[config.mk]
export PLATFORM = ihp-sg13g2
export DESIGN_NAME = uart_tx
export DESIGN_NICKNAME = d
export VERILOG_FILES = /design/src/rtl/uart_tx.sv
export SDC_FILE = /design/constraint.sdc
export NUM_CORES = 1
export LEC_CHECK = 0
export BUFFER_PORTS_ARGS = -buffer_cell sg13g2_buf_2
export CAP_MARGIN = 20
export CORE_MARGIN = 22
export CORE_UTILIZATION = 40
export CTS_CLUSTER_SIZE = 6
export DETAILED_ROUTE_END_ITERATION = 16
export GPL_ROUTABILITY_DRIVEN = 0
export PLACE_DENSITY = 0.63
export SLEW_MARGIN = 25
export SYNTH_ARGS = -nofsm -noshare
export SYNTH_HDL_FRONTEND = slang
export SYNTH_SLANG_ARGS = --single-unit
[constraint.sdc]
create_clock -name clk -period 1.4 [get_ports clk]
set_clock_uncertainty 0.1 [all_clocks]
set_input_delay 0.07 -clock clk [delete_from_list [all_inputs] [get_ports clk]]
set_output_delay 0.07 -clock clk [all_outputs]
set_load 0.02 [all_outputs]
[src/rtl/uart_tx.sv]
// ---------------------------------------------------------------------------
// uart_tx : UART transmitter. Each frame is a start bit, DATA_LEN data bits
// (LSB first), one parity bit and one stop bit. Every bit lasts 16 pulses of
// baud_tick_tx, which arrives at 16x the bit rate.
//
// Handshake: tx_start is a request. It is accepted on any clk edge where the
// transmitter is idle. tx_busy rises on that edge. Requests made while
// tx_busy=1 are dropped, not queued. tx_done pulses for one clk on the first
// idle cycle after the stop bit, and tx_busy is already low in that cycle.
// A tx_start in that same cycle is accepted, so frames can run back-to-back.
//
// Parameters:
//   DATA_LEN    - data bits per frame (5..9)
//   PARITY_TYPE - 1: even parity (XOR of data), 0: odd parity (XNOR of data)
//
// Ports:
//   clk          in   system clock, rising edge
//   rst          in   asynchronous, active-high reset
//   baud_tick_tx in   one-clk strobe at 16x the bit rate
//   tx_start     in   frame request
//   tx_data      in   payload, captured only when a request is accepted
//   tx_out       out  serial line, registered, idles high
//   tx_busy      out  frame in progress
//   tx_done      out  one-clk pulse at frame completion
//   dbg_state_o  out  current FSM state (IDLE=0 START=1 DATA=2 PARITY=3 STOP=4)
// ---------------------------------------------------------------------------
module uart_tx #(
    parameter int DATA_LEN    = 8,
    parameter int PARITY_TYPE = 1
) (
    input  logic                clk,
    input  logic                rst,
    input  logic                baud_tick_tx,
    input  logic                tx_start,
    input  logic [DATA_LEN-1:0] tx_data,
    output logic                tx_out,
    output logic                tx_busy,
    output logic                tx_done,
    output logic [2:0]          dbg_state_o
);

    localparam int BW = $clog2(DATA_LEN);
    localparam logic [BW-1:0] LAST_BIT = BW'(DATA_LEN - 1);

    typedef enum logic [2:0] {
        IDLE   = 3'd0,
        START  = 3'd1,
        DATA   = 3'd2,
        PARITY = 3'd3,
        STOP   = 3'd4
    } state_t;

    state_t              state_q,  state_d;
    logic [3:0]          tick_q,   tick_d;
    logic [BW-1:0]       bit_q,    bit_d;
    logic [DATA_LEN-1:0] shift_q,  shift_d;
    logic                parity_q, parity_d;
    logic                out_q,    out_d;
    logic                busy_q,   busy_d;
    logic                done_q,   done_d;
    logic                bit_end;

    // A bit ends on the tick that takes the counter from 15 back to 0.
    // Because the counter wraps there, it is 0 on entry to every state.
    assign bit_end = baud_tick_tx && (tick_q == 4'd15);

    always_comb begin
        state_d  = state_q;
        tick_d   = tick_q;
        bit_d    = bit_q;
        shift_d  = shift_q;
        parity_d = parity_q;
        busy_d   = busy_q;
        done_d   = 1'b0;

        if (state_q != IDLE && baud_tick_tx) begin
            tick_d = tick_q + 4'd1;
        end

        case (state_q)
            IDLE: begin
                if (tx_start) begin
                    shift_d = tx_data;
                    // Parity is fixed at capture time. The shift register
                    // is consumed as the frame goes out.
                    parity_d = (PARITY_TYPE != 0) ? (^tx_data) : ~(^tx_data);
                    tick_d   = 4'd0;
                    bit_d    = '0;
                    busy_d   = 1'b1;
                    state_d  = START;
                end
            end
            START: begin
                if (bit_end) state_d = DATA;
            end
            DATA: begin
                if (bit_end) begin
                    shift_d = shift_q >> 1;
                    if (bit_q == LAST_BIT) begin
                        bit_d   = '0;
                        state_d = PARITY;
                    end else begin
                        bit_d = bit_q + BW'(1);
                    end
                end
            end
            PARITY: begin
                if (bit_end) state_d = STOP;
            end
            STOP: begin
                if (bit_end) begin
                    busy_d  = 1'b0;
                    done_d  = 1'b1;
                    state_d = IDLE;
                end
            end
            default: begin
                state_d = IDLE;
                busy_d  = 1'b0;
            end
        endcase

        // The line level is derived from the next state, so it changes on
        // the same edge as the state and stays glitch-free.
        case (state_d)
            START:   out_d = 1'b0;
            DATA:    out_d = shift_d[0];
            PARITY:  out_d = parity_d;
            default: out_d = 1'b1;
        endcase
    end

    always_ff @(posedge clk or posedge rst) begin
        if (rst) begin
            state_q  <= IDLE;
            tick_q   <= 4'd0;
            bit_q    <= '0;
            shift_q  <= '0;
            parity_q <= 1'b0;
            out_q    <= 1'b1;
            busy_q   <= 1'b0;
            done_q   <= 1'b0;
        end else begin
            state_q  <= state_d;
            tick_q   <= tick_d;
            bit_q    <= bit_d;
            shift_q  <= shift_d;
            parity_q <= parity_d;
            out_q    <= out_d;
            busy_q   <= busy_d;
            done_q   <= done_d;
        end
    end

    assign tx_out      = out_q;
    assign tx_busy     = busy_q;
    assign tx_done     = done_q;
    assign dbg_state_o = state_q;

endmodule

==> out/qor.yml, run 1 <==
synth:
  synth_area_mm2: 0.002107
  synthFlopType: "dfrbpq_1"
  syn_inst: 127
  synth.distinct_cells: 22
  ys_top_cells_by_count: "nand2_1 (25), dfrbpq_1 (22), o21ai_1 (11)"
  synthesis.nets: 139
  synth_seq_cells: 22
  yosys.area.top_type: "dfrbpq_1"
  synth_top_cell_area_share_pct: 51.17
  synth_area_leaders: "dfrbpq_1 (51%), nand2_1 (8.6%), xnor2_1 (5.5%)"
  ys_seq_area_share_pct: 51.17
  yosysWarnings: 1
  syn_avg_cell_area_um2: 16.59
  yosysMostFrequentCell: "nand2_1"
route:
  wl_metal2_mm: 1.810
  first_iter_violations: 54
  route.vias.total: 990
  wire_per_inst_um: 21.75
  vias_per_cell: 6.037
  drcViolationCount: 0
  metal3_length_mm: 1.698
  dr.pass1.iters: 4
  wl_metal4_um: 57
  drtAntennaViolNets: 0
  wirelength_mm: 3.567
pwr:
  vdd_ir_drop_max_uv: 4511
  p_leak_nw: 183.8
  finalPower_mw: 1.986
  powerDensity_mw_per_mm2: 809.7
floorplan:
  num_rows: 19
  io_pins: 18
  die_h_um: 116.6
  coreArea_mm2: 0.005206
  tap_cells: 0
  initial_core_util_pct: 40.47
  die_w_um: 116.6
  die_area_mm2: 0.01359
sta:
  slew_headroom_pct: 90.60
  max_freq_ghz: 0.8000
  hold_ws_ns: 0.01570
  fanout_violations: 0
  finalCriticalPeriod_ns: 1.250
  period_share_pct: 89.29
  slew_viol_final: 0
  setup_viol: 0
  worst_pin_slew_ns: 0.2358
  rsz0062_at_grt: "false"
  fin_tns_setup_ns: 0
  hold_violations: 0
clock_network:
  clock_latency_ns: 0.19
  clk_path_buf_depth: 2
  cts_resized: 0
  path_clk_slew_ns: 0.04
  clock-sinks: 22
  h-tree-depth: 2
  cts_buffers: 5
  cts_tree: "done"
  cts-root-buf: "buf_4"
global_routing:
  grt_pass1_vias: 1023
  antenna_found_initial: 0
  grt_pass1_wl_mm: 5.882
  gr-total-overflow: 0
  grt.total_usage_pct: 3.928
  grt_start_max_net_pins: 9
critical_path:
  worst_r2r_endpoint: "tx_out"
  crit_path_end_kind: "flop"
  reg2reg_depth: 5
  r2r_setup_slack_ns: 0.15
  worstSetupStartpointType: "flop"
  crit_fanout: 7
  cp.required_ns: 1.37
  worstPathArrival_ns: 1.22
  worst-setup-path-type: "flop to flop"
  timing.rr.start: "tick_q[0]"
final_layout:
  regArea_mm2: 0.001078
  drive_gt1_share_pct: 14.63
  n_fill_cell: 312
  final_nets: 176
  n_antenna_cell: 0
  syn2layout_area_growth_pct: 16.45
  multi_input_area_um2: 925.3
  fin_area_mm2: 0.002453
hold_path:
  hp-start: "tx_start"
  min_path_type: "input pin to flop"
  whs_endpoint: "tx_busy"
  hold_depth: 3
place:
  hpwl_mm: 2.705
  dpl_cell_area_mm2: 0.002255
  port_buffers: 17
run_status:
  status: "completed"
flow_run:
  drv_cap: 0
-- layout by cell type (no fill, tap or decap) --
cell type      netlist  final
a21o_1               4      4
nand2b_1             4      4
and3_1               1      1
nor3_1               3      3
nand4_1              3      3
nor3_2               1      1
nand3_1              6      6
dlygate4sd3_1        0      7
buf_4                0      5
xnor2_1              8      8
o21ai_1             11     11
nor2b_1              3      3
nor2_1               4      4
a22oi_1              7      7
and2_1               3      3
nor2_2               1      1
nor4_1               1      1
buf_1                0      9
or2_1                1      1
dfrbpq_1            22     22
buf_2                0     17
and4_1               3      3
inv_1                6      8
a21oi_1              7      7
nand2_1             25     25
-- area by class of cell --
class,count,share of cell area [%]
Multi-Input combinational cell,96,37.72
Sequential cell,22,43.93
Clock buffer,5,2.959
Clock inverter,2,0.4438
Timing Repair Buffer,33,13.61
Inverter,6,1.331
-- through the flow --
stage	setup slack (ns)	cells	utilization (%)
detailed placement	0.1558	150	43.33
global placement	0.1835	150	43.33
finish	0.1500	164	47.12
global route	0.04209	164	47.12
floorplan	0.1740	127	-
CTS	0.1450	164	47.12
-- registers in the layout (all words and copies together), names as in the netlist --
register,flops
tick_q,4
tx_out,1
tx_busy,1
tx_done,1
bit_q,3
dbg_state_o,3
shift_q,8
parity_q,1
-- report_power, final --
group	switching (mW)	total, mW	internal [mW]
sequential	0.119	1.28	1.16
combinational	0.228	0.441	0.212
clock	0.133	0.269	0.136
-- worst max-delay path by stage --
stage	startpoint	to	cells after the start
after global routing	tick_q[0]	shift_q[1]	6
final	tick_q[0]	tx_out	5
after floorplan	dbg_state_o[1]	tx_out	6
after CTS	tick_q[0]	tx_out	5
after detailed placement	tick_q[0]	shift_q[2]	6
after global placement	tick_q[0]	tx_out	5
-- critical path: stages, from the launching register on --
cell and delay [ns]:
dfrbpq_1 0.22, and4_1 0.26, and4_1 0.24, a22oi_1 0.10, and3_1 0.11, a21o_1 0.10
-- cells by family (layout without fill, tap and decap cells) --
group,Yosys count,after routing,share of synthesized area [%]
and+or+nand+nor,59,59,24.64
DFF,22,22,51.17
buffers and inverters,9,46,4.910
AOI/OAI and AO/OA,29,29,13.77
xor gates and xnor gates,8,8,5.513
-- timing repair --
item	4_1_cts	5_1_grt
setup buffers	0	0
hold endpoints to repair	7	0
hold buffers	7	0
-- layer usage --
layer,vias to the layer above,track usage [%],part of all wire [%]
Metal5,-,0,0
Metal4,0,0,1.6
Metal3,12,6.641,48
Metal2,447,9.406,51
Metal1,531,-,-
(Power assumes the default switching activity.)
==> run 2, diff against run 1 <==
BUFFER_PORTS_ARGS = -buffer_cell sg13g2_buf_4   (was -buffer_cell sg13g2_buf_2)
==> out/qor.yml, run 2 (synthesized netlist as in run 1, its figures left out) <==
final_layout:
  finalNonFillerCells: 165  # +0.61%
  drive_gt1_share_pct: 14.55  # -0.089 points
  regMostFlops: "shift_q"
  syn2layout_area_growth_pct: 20.76
  multi_input_area_um2: 925.3  # unchanged
  largestRegisters: "shift_q x8, tick_q x4"
  largest_register_ffs: 8  # unchanged
  n_antenna_cell: 0  # unchanged
  regArea_mm2: 0.001078  # unchanged
  n_fill_cell: 311  # -0.32%
  final_common_cell: "nand2_1"
  final_nets: 177  # +0.57%
  final_cell_mix: "nand2_1 (25), dfrbpq_1 (22), buf_4 (22)"
sta:
  setup_viol: 0  # unchanged
  slew_viol_final: 0  # unchanged
  period_share_pct: 90.90  # +1.6 points
  worst_pin_slew_ns: 0.2310  # -0.004800 ns
  max_freq_ghz: 0.7858  # -1.8%
  hold_violations: 0  # unchanged
  setup_ws_ns: 0.1274  # -0.02258 ns
  rsz0062_at_grt: "false"
  finalCriticalPeriod_ns: 1.273  # +0.02258 ns
  slew_headroom_pct: 90.79  # +0.19 points
  fin_tns_setup_ns: 0  # unchanged
  fanout_violations: 0  # unchanged
floorplan:
  coreArea_mm2: 0.005206  # unchanged
  die_w_um: 116.6  # unchanged
  die_area_mm2: 0.01359  # unchanged
  die_h_um: 116.6  # unchanged
  num_rows: 19  # unchanged
  initial_core_util_pct: 40.47  # unchanged
  tap_cells: 0  # unchanged
  io_pins: 18  # unchanged
critical_path:
  crit_fanout: 7  # unchanged
  worst-setup-path-type: "flop to flop"
  cp_num_buf_inv: 1  # +1
  cpLargestDelayFamily: "simple AND/OR/NAND/NOR gates"
  cp_cell_sequence: "and4_1 -> and4_1 -> nor2_2 -> buf_1 -> nand2_1 -> nand2_1"
  worst_r2r_endpoint: "shift_q[3]"
  cp_slowest_cell: "and4_1"
  timing.rr.start: "tick_q[0]"
  cp.required_ns: 1.37  # about the same
  r2r_setup_slack_ns: 0.13  # -0.02 ns
  worstPathArrival_ns: 1.24  # +0.02 ns
  crit_path_end_kind: "flop"
  reg2reg_depth: 6  # +1
  max_stage_delay_ns: 0.28  # +0.02 ns
  worstSetupStartpointType: "flop"
route:
  metal3_length_mm: 1.745  # +2.8%
  drtAntennaViolNets: 0  # unchanged
  dr.pass1.iters: 4  # unchanged
  wl_metal2_mm: 1.739  # -3.9%
  wirelength_mm: 3.519  # -1.3%
  drcViolationCount: 0  # unchanged
  vias_per_cell: 6.012  # -0.41%
  wire_per_inst_um: 21.33  # -1.9%
  route.vias.total: 992  # +0.20%
  wl_metal4_um: 34  # -40%
  first_iter_violations: 13  # -76%
clock_network:
  h-tree-depth: 2  # unchanged
  path_clk_slew_ns: 0.04  # about the same
  clock-sinks: 22  # unchanged
  cts_resized: 0  # unchanged
  clock_latency_ns: 0.19  # about the same
  clk_path_buf_depth: 2  # unchanged
  cts_buffers: 5  # unchanged
  cts_setup_buffers: 0  # unchanged
  cts_tree: "done"
  cts-root-buf: "buf_4"
  postCtsHoldBufs: 5  # -2
hold_path:
  whs_endpoint: "tx_busy"
  min_path_type: "input pin to flop"
  hp-start: "tx_start"
  hold_depth: 3  # unchanged
pwr:
  powerDensity_mw_per_mm2: 794.2  # -1.9%
  vdd_ir_drop_max_uv: 6235  # +38%
  p_leak_nw: 181.5  # -1.2%
place:
  dp.cells: 152  # +1.3%
  hpwl_mm: 2.769  # +2.4%
  pre_cts_slack_ns: 0.1453  # -0.01044 ns
  port_buffers: 17  # unchanged
global_routing:
  grt_start_max_net_pins: 9  # unchanged
  gr-total-overflow: 0  # unchanged
  grt_pass1_vias: 1028  # +0.49%
  antenna_found_initial: 0  # unchanged
  grt_pass1_wl_mm: 6.091  # +3.6%
  grt.total_usage_pct: 3.943  # +0.015 points
run_status:
  status: "completed"
flow_run:
  drv_cap: 0  # unchanged
[run 2: cell types whose count changed in the layout (fill, tap and decap cells not counted), sizes merged]
cell / previous run / this run
dlygate4sd3: 7 / 6
buf: 31 / 33
[run 2: metrics by stage]
stage	util, %	cell area (um^2)	hold WS (ns)	power (mW)
floorplan	-	2107	0.06557	1.583
global placement	45.38	2362	0.1449	1.745
detailed placement	45.38	2362	0.1422	1.754
CTS	48.55	2527	0.001636	2.037
global route	48.87	2544	0.001581	2.143
finish	48.87	2544	0.003516	2.020
[run 2: how the worst max path moves through the flow]
stage / startpoint / endpoint / slack (ns) / depth (start not counted)
after global routing: tick_q[0] / shift_q[3] / 0.03 / 6
after global placement: tick_q[0] / shift_q[1] / 0.18 / 6
after CTS: tick_q[0] / shift_q[3] / 0.13 / 6
after detailed placement: tick_q[0] / shift_q[5] / 0.15 / 6
final: tick_q[0] / shift_q[3] / 0.13 / 6
after floorplan: dbg_state_o[1] / tx_out / 0.17 / 6
[run 2: worst register-to-register path, stage by stage (launching register included)]
cell	delay, ns
dfrbpq_1	0.23
and4_1	0.28
and4_1	0.24
nor2_2	0.07
buf_1	0.13
nand2_1	0.06
nand2_1	0.05
[run 2: where the power goes]
group / total (mW) / switching, mW / internal, mW
registers: 1.27 / 0.115 / 1.16
logic: 0.479 / 0.238 / 0.241
clock network: 0.268 / 0.132 / 0.136
[run 2: per-layer routing]
metal,global-route usage (%),vias to the layer above,part of all wire [%]
Metal5,0,-,0
Metal4,0,0,0.97
Metal3,6.874,10,50
Metal2,9.161,450,49
Metal1,-,532,-
[run 2: final cells by class]
cell class	instances	area share [%]
clock buffer	5	2.853
clock inverter	2	0.4280
inverter	6	1.284
multi-input combinational	96	36.38
sequential	22	42.37
timing repair buffer	34	16.69
